===== src/rtl/hazard_ctrl_pkg.sv =====
// Shared types for the execute-stage hazard controller.
package hazard_ctrl_pkg;

  // Width of the rd field held in each shadow entry.
  localparam int unsigned RD_W = 5;

  typedef enum logic [1:0] {
    FWD_RF  = 2'd0,
    FWD_EX  = 2'd1,
    FWD_MEM = 2'd2,
    FWD_WB  = 2'd3
  } fwd_sel_e;

  typedef enum logic {
    ST_RUN      = 1'b0,
    ST_MDU_WAIT = 1'b1
  } state_e;

  typedef struct packed {
    logic            v;
    logic [RD_W-1:0] rd;
    logic            ld;
    logic            mdu;
  } shadow_t;

  localparam shadow_t SHADOW_BUBBLE = '0;

  // A source matches a stage only if it is read, the stage is live and the register is not x0.
  function automatic logic rd_match(input shadow_t e, input logic [RD_W-1:0] rs, input logic rs_use);
    return rs_use && e.v && (e.rd == rs) && (rs != '0);
  endfunction

endpackage


===== src/rtl/hazard_match.sv =====
// Per-operand forwarding select and load-hit detection against the shadow stages.
module hazard_match
  import hazard_ctrl_pkg::*;
(
  input  logic [RD_W-1:0] rs,
  input  logic            rs_use,
  input  shadow_t         ex,
  input  shadow_t         mem,
  input  shadow_t         wb,
  output fwd_sel_e        fwd,
  output logic            load_hit
);

  logic ex_hit;
  logic mem_hit;
  logic wb_hit;
  logic unused_bits;

  assign ex_hit  = rd_match(ex, rs, rs_use);
  assign mem_hit = rd_match(mem, rs, rs_use);
  assign wb_hit  = rd_match(wb, rs, rs_use);

  // Youngest producer wins; a load in EX has no result yet, so it falls through to older stages.
  always_comb begin
    fwd = FWD_RF;
    if (ex_hit && !ex.ld) begin
      fwd = FWD_EX;
    end else if (mem_hit) begin
      fwd = FWD_MEM;
    end else if (wb_hit) begin
      fwd = FWD_WB;
    end
  end

  assign load_hit = ex_hit && ex.ld;

  // Entry fields not needed for matching.
  assign unused_bits = ^{ex.mdu, mem.ld, mem.mdu, wb.ld, wb.mdu};

endmodule


===== src/rtl/hazard_ctrl.sv =====
// Execute-stage sequencing: issue/hold/bubble decisions, forwarding selects and MDU wait.
module hazard_ctrl
  import hazard_ctrl_pkg::*;
#(
  parameter int unsigned REG_W       = 5,
  parameter int unsigned MDU_TIMEOUT = 64,
  parameter int unsigned TO_W        = 7
) (
  input  logic             clk,
  input  logic             rst,
  input  logic             dec_valid_i,
  input  logic [REG_W-1:0] dec_rs1_i,
  input  logic [REG_W-1:0] dec_rs2_i,
  input  logic             dec_rs1_use_i,
  input  logic             dec_rs2_use_i,
  input  logic [REG_W-1:0] dec_rd_i,
  input  logic             dec_load_i,
  input  logic             dec_mdu_i,
  input  logic             mdu_done_i,
  input  logic             redirect_i,
  output logic             stall_front_o,
  output logic             hold_ex_o,
  output logic             bubble_ex_o,
  output logic             flush_o,
  output logic [1:0]       fwd1_o,
  output logic [1:0]       fwd2_o,
  output logic             mdu_err_o
);

  state_e          state_q;
  shadow_t         ex_q;
  shadow_t         mem_q;
  shadow_t         wb_q;
  shadow_t         dec_entry;
  logic [TO_W-1:0] to_cnt_q;
  logic            mdu_err_q;

  fwd_sel_e        fwd1_sel;
  fwd_sel_e        fwd2_sel;
  logic            ld_hit1;
  logic            ld_hit2;
  logic            run_c;
  logic            load_use_c;
  logic            issue_c;

  hazard_match u_match_rs1 (
    .rs       (RD_W'(dec_rs1_i)),
    .rs_use   (dec_rs1_use_i),
    .ex       (ex_q),
    .mem      (mem_q),
    .wb       (wb_q),
    .fwd      (fwd1_sel),
    .load_hit (ld_hit1)
  );

  hazard_match u_match_rs2 (
    .rs       (RD_W'(dec_rs2_i)),
    .rs_use   (dec_rs2_use_i),
    .ex       (ex_q),
    .mem      (mem_q),
    .wb       (wb_q),
    .fwd      (fwd2_sel),
    .load_hit (ld_hit2)
  );

  // The MDU done cycle behaves as a normal RUN cycle, so the pipe advances on that edge.
  always_comb begin
    run_c            = (state_q == ST_RUN) || mdu_done_i;
    load_use_c       = dec_valid_i && (ld_hit1 || ld_hit2);
    issue_c          = run_c && dec_valid_i && !load_use_c && !redirect_i;
    dec_entry        = SHADOW_BUBBLE;
    dec_entry.v      = 1'b1;
    dec_entry.rd     = RD_W'(dec_rd_i);
    dec_entry.ld     = dec_load_i;
    dec_entry.mdu    = dec_mdu_i;
  end

  // Control outputs are same-cycle decisions; all read zero while reset is held.
  always_comb begin
    stall_front_o = 1'b0;
    hold_ex_o     = 1'b0;
    bubble_ex_o   = 1'b0;
    flush_o       = 1'b0;
    fwd1_o        = 2'(FWD_RF);
    fwd2_o        = 2'(FWD_RF);
    if (!rst) begin
      flush_o       = run_c && redirect_i;
      bubble_ex_o   = run_c && (redirect_i || load_use_c);
      hold_ex_o     = !run_c;
      stall_front_o = !run_c || (!redirect_i && load_use_c);
      fwd1_o        = 2'(fwd1_sel);
      fwd2_o        = 2'(fwd2_sel);
    end
  end

  // State, shadow pipeline and MDU timeout tracking.
  always_ff @(posedge clk or posedge rst) begin
    if (rst) begin
      state_q   <= ST_RUN;
      ex_q      <= SHADOW_BUBBLE;
      mem_q     <= SHADOW_BUBBLE;
      wb_q      <= SHADOW_BUBBLE;
      to_cnt_q  <= '0;
      mdu_err_q <= 1'b0;
    end else if (run_c) begin
      ex_q     <= issue_c ? dec_entry : SHADOW_BUBBLE;
      mem_q    <= ex_q;
      wb_q     <= mem_q;
      state_q  <= (issue_c && dec_mdu_i) ? ST_MDU_WAIT : ST_RUN;
      to_cnt_q <= '0;
    end else begin
      mem_q <= SHADOW_BUBBLE;
      wb_q  <= mem_q;
      if (to_cnt_q != TO_W'(MDU_TIMEOUT)) begin
        to_cnt_q <= to_cnt_q + TO_W'(1);
      end
      // Flag rises on the edge the counter reaches the limit; the FSM keeps waiting.
      if (to_cnt_q >= TO_W'(MDU_TIMEOUT - 1)) begin
        mdu_err_q <= 1'b1;
      end
    end
  end

  assign mdu_err_o = mdu_err_q;

endmodule


===== config.mk =====
export PLATFORM = asap7
export DESIGN_NAME = hazard_ctrl
export DESIGN_NICKNAME = d
export VERILOG_FILES = /design/src/rtl/hazard_ctrl_pkg.sv /design/src/rtl/hazard_match.sv /design/src/rtl/hazard_ctrl.sv
export SDC_FILE = /design/constraint.sdc
export NUM_CORES = 1
export LEC_CHECK = 0
export BUFFER_PORTS_ARGS = -buffer_cell BUFx4_ASAP7_75t_R
export CORE_MARGIN = 1.2
export CORE_UTILIZATION = 45
export CORNER = WC
export CTS_BUF_LIST = BUFx16f_ASAP7_75t_R
export CTS_CLUSTER_DIAMETER = 25
export DETAILED_ROUTE_END_ITERATION = 7
export GPL_ROUTABILITY_DRIVEN = 0
export PLACE_DENSITY_LB_ADDON = 0.08
export SYNTH_ARGS = -nofsm -noshare
export SYNTH_HDL_FRONTEND = slang
export SYNTH_HIERARCHICAL = 1
export SYNTH_MINIMUM_KEEP_SIZE = 0
export SYNTH_SLANG_ARGS = --single-unit

===== constraint.sdc =====
# times in ps, capacitances in fF
create_clock -name clk -period 480 [get_ports clk]
set_input_delay 24 -clock clk [delete_from_list [all_inputs] [get_ports clk]]
set_output_delay 24 -clock clk [all_outputs]
set_load 1 [all_outputs]

==> flow_metrics.tcl, run 1 <==
set metrics [dict create \
    min_period_ps 468 \
    coreArea_sq_um 58.0 \
    syn_area_per_cell_sq_um 0.139 \
    path_class "reg2reg" \
    endpoint_kind "flop" \
    cp_top_family "simple AND/OR/NAND/NOR gates" \
    leakagePower_nw 381 \
    hold_class "in2reg" \
    layout.nets 292 \
    grt_pass1_vias 1820 \
    clk_path_buf_depth 2 \
    grt_max_degree 28 \
    numPortBuffers 32 \
    clockPowerShare_pct 43.9 \
    ir_drop_uv 1770 \
    finalCritPeriodShare_pct 97.5 \
    vias 1894 \
    rows 28 \
    htreeDepth 1 \
    seq_power_share_pct 30.7 \
    hold_violations 0 \
    diodes 0 \
    timing.fmax_ghz 2.14 \
    fin_cells 323 \
    ant_nets 0 \
    wirelength_um 507 \
    route.detailed.wl_per_inst_um 1.57 \
    drt_iter0_drc 50 \
    clk_pin_slew_ps 20 \
    drive_gt1_share_pct 43.8 \
    synth_cells 194 \
    crit_fanout 7 \
    setup_viol 0 \
    cp.arrival_ps 489 \
    relSlewSlack_pct 43.6 \
    critPathSlowestCell "DFFASRHQNx1" \
    die_area_sq_um 103 \
    drcViolationCount 0 \
    die-width_um 10.1 \
    track_usage_pct 6.47 \
    clk_latency_ps 53 \
    cts_buffers 3 \
    required_ps 501 \
    via_per_inst 5.86 \
    power_density_nw_per_um2 3470 \
    cts_num_sinks 28 \
    worstMarginPinSlew_ps 181 \
    path_cells "INVx2, XNOR2x2, AND2x2, AND5x2, AND2x4, NOR2x2, BUFx2, AND4x1, AO22x1" \
    m4WireLength_um 40 \
    grt_pass1_wl_um 835 \
    areaGrowthSynthToFinish_pct 30.2 \
    max_cap_viol_count 0 \
    max_stage_delay_ps 92 \
    holdWs_ps 11.7 \
    wl_m3_um 260 \
    final_util_pct 60.7 \
    status "complete, no violations" \
    startpoint_type "flop" \
    clockRootBuffer "BUFx16f" \
    skew_ps 3.79 \
    ioPinCount 33 \
    swShare_pct 28.6 \
    m2_length_um 189 \
    die_h_um 10.1 \
    path_buf_inv 2 \
    start_util_pct 46.6 \
    final_max_slew_viol_count 0 \
    grt_setup_unrepaired "yes" \
    p_sw_mw 0.0349 \
    synth_area_sq_um 27.0 \
    comb_power_share_pct 25.3 \
    cts_tree "built" \
    dp_hpwl_um 397 \
    internal_power_mw 0.0869 \
    place_inst 306 \
    synth_warnings 34 \
    drt_first_pass_iters 3 \
    overflow 0 \
]
-- metrics by stage --
| step | instance area, sq um | power [mW] | TNS, ps | setup WS (ps) |
|---|---|---|---|---|
| 3_3_place_gp | 32.9 | 0.0676 | 0 | 20.5 |
| 4_1_cts | 34.9 | 0.122 | 0 | 0.0883 |
| 2_1_floorplan | 28.2 | 0.0592 | 0 | 42.2 |
| 6_report | 35.2 | 0.122 | 0 | 12.0 |
| 5_1_grt | 35.2 | 0.126 | -2.02 | -2.02 |
| 3_5_place_dp | 32.9 | 0.0677 | 0 | 16.6 |
-- worst register-to-register path: stages, from the launching register on --
cell,delay (ps)
DFFASRHQNx1,92
INVx2,25
XNOR2x2,55
AND2x2,31
AND5x2,42
AND2x4,30
NOR2x2,19
BUFx2,32
AND4x1,69
AO22x1,43
-- cell usage in the layout (no fill, tap or decap), types with 3 or more instances in the layout --
| cell | instances |
|---|---|
| BUFx16f | 3 |
| INVx2 | 8 |
| BUFx2 | 14 |
| NAND2x1 | 10 |
| AOI21x1 | 4 |
| OR2x2 | 3 |
| AND2x4 | 4 |
| DFFASRHQNx1 | 28 |
| OR3x1 | 3 |
| AND3x1 | 5 |
| AO22x1 | 6 |
| INVx1 | 36 |
| AND2x2 | 16 |
| XNOR2x2 | 12 |
| BUFx4 | 30 |
| AO21x1 | 6 |
| XOR2x2 | 7 |
| AOI22x1 | 4 |
| OR5x1 | 3 |
| TIEHIx1 | 28 |
| OR4x1 | 5 |
| OAI21x1 | 3 |
-- path summary, 6_finish.rpt --
check / cells after the start / slack, ps / to / startpoint
min: 2 / 12 / ex_q[2] / dec_rd_i[0]
min in group asynchronous: 3 / 23 / state_q / rst
max reg2reg: 9 / 12 / ex_q[6] / ex_q[3]
max: 9 / 12 / ex_q[6] / ex_q[3]
min reg2reg: 1 / 76 / wb_q[7] / mem_q[7]
max in group asynchronous: 4 / 324 / wb_q[6] / rst
-- what timing repair did --
| item | 4_1_cts | 5_1_grt |
|---|---|---|
| hold endpoints to repair | 1 | 0 |
| setup buffers | 8 | 4 |
| hold buffers | 1 | 0 |
| endpoints found under the setup margin | 2 | 2 |
| pin swaps | 3 | 5 |
| cloned | 0 | 0 |
| gates resized for setup | 10 | 2 |
-- layout make-up --
cell class	instances	area [sq um]
clock buffer	3	0.962
clock inverter	1	0.0729
fill	316	22.8
inverter	44	2.04
multi-input combinational	117	14.3
sequential	28	10.6
tap	56	1.63
tie	28	1.22
timing repair buffer	46	4.32
-- registers in the layout (all words and copies together) (netlist names) --
register   cells
wb_q           6
mdu_err_o      1
ex_q           7
to_cnt_q       7
mem_q          6
state_q        1
-- routing by layer --
layer	track usage (%)	share of wire, %	vias up
M1	-	-	758
M2	13.6	37	1029
M3	13.8	51	89
M4	1.90	7.9	18
M5	2.10	3.2	0
M6	0	0	0
M7	0	0	-
-- power by group through the flow --
stage,registers (mW),clock network (mW),logic (mW)
2_1_floorplan,0.0380,0,0.0212
3_3_place_gp,0.0381,0,0.0295
3_5_place_dp,0.0381,0,0.0296
4_1_cts,0.0376,0.0542,0.0307
5_1_grt,0.0376,0.0561,0.0327
6_report,0.0375,0.0536,0.0309
Power figures use the tool's default switching activity.
==> run 2, diff against run 1 <==
--- a/config.mk
+++ b/config.mk
@@ -14,6 +14,7 @@
 export DETAILED_ROUTE_END_ITERATION = 7
 export GPL_ROUTABILITY_DRIVEN = 0
 export PLACE_DENSITY_LB_ADDON = 0.08
+export REMOVE_ABC_BUFFERS = 1
 export SYNTH_ARGS = -nofsm -noshare
 export SYNTH_HDL_FRONTEND = slang
 export SYNTH_HIERARCHICAL = 1
==> run 2 against run 1 <==
Net effect:
- routed wire length rose by 4.9%
- largest power group unchanged
- first-iteration DRC count fell by 46%
- sequential power barely moved
- register-to-register slack improved by 27 ps
- global-route usage rose by 0.31 points
- die area did not move
- non-clock buffer count did not move
==> flow_metrics.tcl, run 2 (synthesized netlist as in run 1, its figures left out) <==
set metrics [dict create \
    hold_class "in2reg" \
    drive_gt1_share_pct 43.8 \
    final-seq-area_sq_um 10.6 \
    clk_path_buf_depth 2 \
    route.detailed.wl_per_inst_um 1.65 \
    finalCritPeriodShare_pct 97.4 \
    min_period_ps 468 \
    timing.fmax_ghz 2.14 \
    overflow 0 \
    power_density_nw_per_um2 3470 \
    fin_ws_ps 12.5 \
    cts_tree "built" \
    worstMarginPinSlew_ps 179 \
    mostFrequentLayoutCells "INVx1 (36), BUFx4 (30), DFFASRHQNx1 (28), TIEHIx1 (28), AND2x2 (15)" \
    finalPower_mw 0.123 \
    grtUsagem4_pct 2.42 \
    skew_ps 2.85 \
    use_m2_pct 15.3 \
    grt_max_degree 23 \
    hold_violations 0 \
    hold_buffers 0 \
    final_util_pct 60.8 \
    crit_fanout 4 \
    via_per_inst 5.78 \
    reg_top3 "ex_q: 7 flops, to_cnt_q: 7 flops" \
    diodes 0 \
    fin_tns_setup_ps 0 \
    vias 1867 \
    drcViolationCount 0 \
    path_cells "INVx2, XNOR2x2, AND2x4, AND5x2, AND2x4, NOR2x2, NOR2x1, OA211x2, BUFx6f" \
    clockRootBuffer "BUFx16f" \
    status "complete, no violations" \
    final_common_cell "INVx1" \
    die_h_um 10.1 \
    cts_buffers 3 \
    rows 28 \
    r2r-end "ex_q[4]" \
    grtUsagem3_pct 13.3 \
    grt_pass1_vias 1777 \
    path_class "reg2out" \
    ir_drop_uv 2330 \
    die_area_sq_um 103 \
    leakagePower_nw 384 \
    track_usage_pct 6.78 \
    place_area_sq_um 32.9 \
    max_stage_delay_ps 90 \
    multi_input_area_sq_um 14.4 \
    fin_cells 323 \
    die-width_um 10.1 \
    cp_common_cell "AND2x4" \
    required_ps 456 \
    holdWs_ps 13.5 \
    path_buf_inv 2 \
    ioPinCount 33 \
    wirelength_um 532 \
    cp_top_family "simple AND/OR/NAND/NOR gates" \
    coreArea_sq_um 58.0 \
    drt_first_pass_iters 3 \
    htreeDepth 1 \
    cp.depth 9 \
    endpoint_kind "output pin" \
    drt_iter0_drc 27 \
    rrSetupSlack_ps 39 \
    startpoint_type "flop" \
    clk_pin_slew_ps 17 \
    post-place-ws_ps 12.3 \
    grt.busiest_layer "M2" \
    ant_nets 0 \
    layout.nets 292 \
    endpoint "bubble_ex_o" \
    numPortBuffers 32 \
    worstReg2RegStart "ex_q[6]" \
    cp.arrival_ps 444 \
    start_util_pct 46.6 \
    dp_hpwl_um 418 \
    cts_num_sinks 28 \
    grt_pass1_wl_um 865 \
    worstSetupStartpoint "ex_q[6]" \
    place_inst 306 \
    final_max_slew_viol_count 0 \
    areaGrowthSynthToFinish_pct 30.5 \
    clk_latency_ps 53 \
    relSlewSlack_pct 44.2 \
    critPathSlowestCell "DFFASRHQNx1" \
    r2r_cells 8 \
    setup_viol 0 \
    fillers 327 \
    max_cap_viol_count 0 \
    final_area_sq_um 35.3 \
]
## run 2: how the worst min path moves through the flow
stage | start | to | slack, ps | cells after the start
floorplan | dec_load_i | ex_q[1] | 33 | 1
global placement | dec_load_i | ex_q[1] | 71 | 2
detailed placement | dec_load_i | ex_q[1] | 71 | 2
CTS | dec_load_i | ex_q[1] | 13 | 2
global route | dec_rd_i[2] | ex_q[4] | 14 | 2
finish | dec_load_i | ex_q[1] | 13 | 2
## run 2: final cells by class
| cell class | instances | area share, % |
|---|---|---|
| timing repair buffer | 46 | 12.3 |
| clock buffer | 3 | 2.73 |
| clock inverter | 1 | 0.207 |
| tie | 28 | 3.47 |
| sequential | 28 | 30.1 |
| multi-input combinational | 117 | 40.8 |
| inverter | 44 | 5.79 |
| tap | 56 | 4.63 |
## run 2: where the power goes
group	internal, mW	switching [mW]	total (mW)
Combinational	0.0160	0.0150	0.0313
Clock	0.0346	0.0191	0.0536
Sequential	0.0365	0.000998	0.0376
Total	0.0871	0.0350	0.123
## run 2: metal layers
| layer | wire (um) | vias up |
|---|---|---|
| M5 | 16 | 0 |
| M1 | - | 758 |
| M3 | 257 | 86 |
| M7 | 0 | - |
| M4 | 38 | 14 |
| M2 | 220 | 1009 |
| M6 | 0 | 0 |
## run 2: repair_timing
| item | 4_1_cts | 5_1_grt |
|---|---|---|
| pin swaps | 3 | 5 |
| gates resized for setup | 8 | 6 |
| setup buffers | 6 | 7 |
| setup endpoints to repair | 2 | 2 |
| endpoints found under the hold margin | 0 | 0 |
==> run 3, diff against run 2 <==
==> constraint.sdc (replaced) <==
# times in ps, capacitances in fF
create_clock -name clk -period 480 [get_ports clk]
set_input_delay 24 -clock clk [delete_from_list [all_inputs] [get_ports clk]]
set_output_delay 24 -clock clk [all_outputs]
set_load 2 [all_outputs]
==> run 3 against run 2 <==
Net effect:
- design area fell by 0.70%
- first-iteration DRC count rose by 15%
- core utilization fell by 0.43 points
- critical path depth did not move
- die area did not move
- via count rose by 1.4%
- register-to-register slack got worse by 3 ps
- cell count fell by 0.93%
- clock skew rose by 0.78 ps
- global-route usage fell by 0.052 points
- highest routed layer unchanged
==> flow_metrics.tcl, run 3 (synthesized netlist as in run 1, its figures left out) <==
set metrics [dict create \
    wirelength_um 525 \
    place_area_sq_um 32.9 \
    start_util_pct 46.6 \
    drive_gt1_share_pct 43.2 \
    worstSetupStartpoint "ex_q[6]" \
    path_class "reg2out" \
    rrSetupSlack_ps 36 \
    ir_drop_uv 1700 \
    wl_m3_um 273 \
    relSlewSlack_pct 44.3 \
    vias 1893 \
    min_period_ps 473 \
    cp.arrival_ps 449 \
    final_area_sq_um 35.0 \
    htreeDepth 1 \
    die_area_sq_um 103 \
    r2r-end "ex_q[4]" \
    grt_pass1_wl_um 857 \
    clk_pin_slew_ps 20 \
    worstReg2RegStart "ex_q[6]" \
    cts_num_sinks 28 \
    final_common_cell "INVx1" \
    overflow 0 \
    die-width_um 10.1 \
    hold_buffers 0 \
    final_util_pct 60.4 \
    rows 28 \
    clockRootBuffer "BUFx16f" \
    holdPathStages 2 \
    die_h_um 10.1 \
    power_density_nw_per_um2 3470 \
    numPortBuffers 32 \
    setup_viol 0 \
    leakagePower_nw 380 \
    drt_first_pass_iters 4 \
    crit_fanout 4 \
    grt_pass1_vias 1784 \
    cts_tree "built" \
    endpoint_kind "output pin" \
    clk_path_buf_depth 2 \
    critPathSlowestCell "DFFASRHQNx1" \
    via_per_inst 5.92 \
    areaGrowthSynthToFinish_pct 29.6 \
    path_cells "INVx2, XNOR2x2, AND2x2, AND5x2, AND2x4, NOR2x2, NOR2x1, OA211x2, BUFx6f" \
    track_usage_pct 6.73 \
    route.detailed.wl_per_inst_um 1.64 \
    m4WireLength_um 32 \
    max_stage_delay_ps 92 \
    fillers 327 \
    skew_ps 3.62 \
    path_buf_inv 2 \
    layout.nets 289 \
    max_cap_viol_count 0 \
    drcViolationCount 0 \
    cts_buffers 3 \
    min_from "dec_load_i" \
    r2r_cells 8 \
    hold_class "in2reg" \
    grt_setup_unrepaired "yes" \
    ant_nets 0 \
    ioPinCount 33 \
    m2_length_um 203 \
    drt_iter0_drc 31 \
    startpoint_type "flop" \
    hold_violations 0 \
    required_ps 456 \
    grt_max_degree 23 \
    clk_latency_ps 53 \
    finalCritPeriodShare_pct 98.5 \
    timing.fmax_ghz 2.12 \
    coreArea_sq_um 58.0 \
    worstMarginPinSlew_ps 178 \
    worst_hold_path.endpoint "ex_q[1]" \
    diodes 0 \
    status "complete, no violations" \
    cp_top_family "simple AND/OR/NAND/NOR gates" \
    mostFrequentLayoutCells "INVx1 (36), BUFx4 (30), DFFASRHQNx1 (28), TIEHIx1 (28), AND2x2 (16)" \
    final_max_slew_viol_count 0 \
    dp_hpwl_um 421 \
    reg_top3 "ex_q: 7 flops, to_cnt_q: 7 flops" \
]
==> run 3: area by class of cell <==
cell class              instances  area [sq um]  area share (%)
clock buffers                   3         0.962            2.75
clock inverters                 1        0.0583           0.167
inverters                      44          2.04            5.83
multi-input cells             117          14.3            40.9
flip-flops and latches         28          10.6            30.3
well taps                      56          1.63            4.66
tie cells                      28          1.22            3.50
repair buffers                 43          4.17            11.9
==> run 3: worst register-to-register path, delay by kind of cell, from the launching register on <==
family / cells / stage delay (ps)
and+or+nand+nor: 5 / 196
xor gates and xnor gates: 1 / 56
DFF: 1 / 92
buffers and inverters: 1 / 26
AOI/OAI and AO/OA: 1 / 42
==> run 3: worst max-delay path by stage <==
stage / to / cells past startpoint / slack [ps]
after floorplan: ex_q[1] / 8 / 41
after global placement: ex_q[4] / 8 / 19
after detailed placement: ex_q[5] / 8 / 15
after CTS: stall_front_o / 9 / 0.1
after global routing: bubble_ex_o / 9 / -7
final: bubble_ex_o / 9 / 7
==> run 3: metal layers <==
layer / track usage [%] / vias up / part of all wire, %
M5: 2.14 / 0 / 3.0
M6: 0 / 0 / 0
M3: 14.1 / 78 / 52
M7: 0 / - / 0
M4: 1.90 / 14 / 6.1
M2: 14.4 / 1049 / 39
M1: - / 752 / -
==> run 3: repair_timing <==
item | in CTS | in global routing
endpoints found under the setup margin | 2 | 2
resized for setup | 11 | 3
hold endpoints to repair | 0 | 0
pin swaps | 1 | 7
setup buffers | 5 | 5
==> run 3: where the power goes <==
group / internal (mW) / switching [mW]
Clock: 0.0343 / 0.0186
Combinational: 0.0158 / 0.0149
Sequential: 0.0365 / 0.00101
Total: 0.0866 / 0.0346
==> run 3: through the flow <==
stage / instances / hold WS, ps / setup TNS [ps] / power [mW] / setup slack [ps]
2_1_floorplan: 217 / 33.4 / 0 / 0.0591 / 41.4
3_3_place_gp: 306 / 70.9 / 0 / 0.0678 / 18.7
3_5_place_dp: 306 / 71.3 / 0 / 0.0679 / 15.0
4_1_cts: 315 / 13.3 / 0 / 0.122 / 0.103
5_1_grt: 320 / 12.2 / -13.7 / 0.126 / -6.95
6_report: 320 / 11.5 / 0 / 0.122 / 7.27
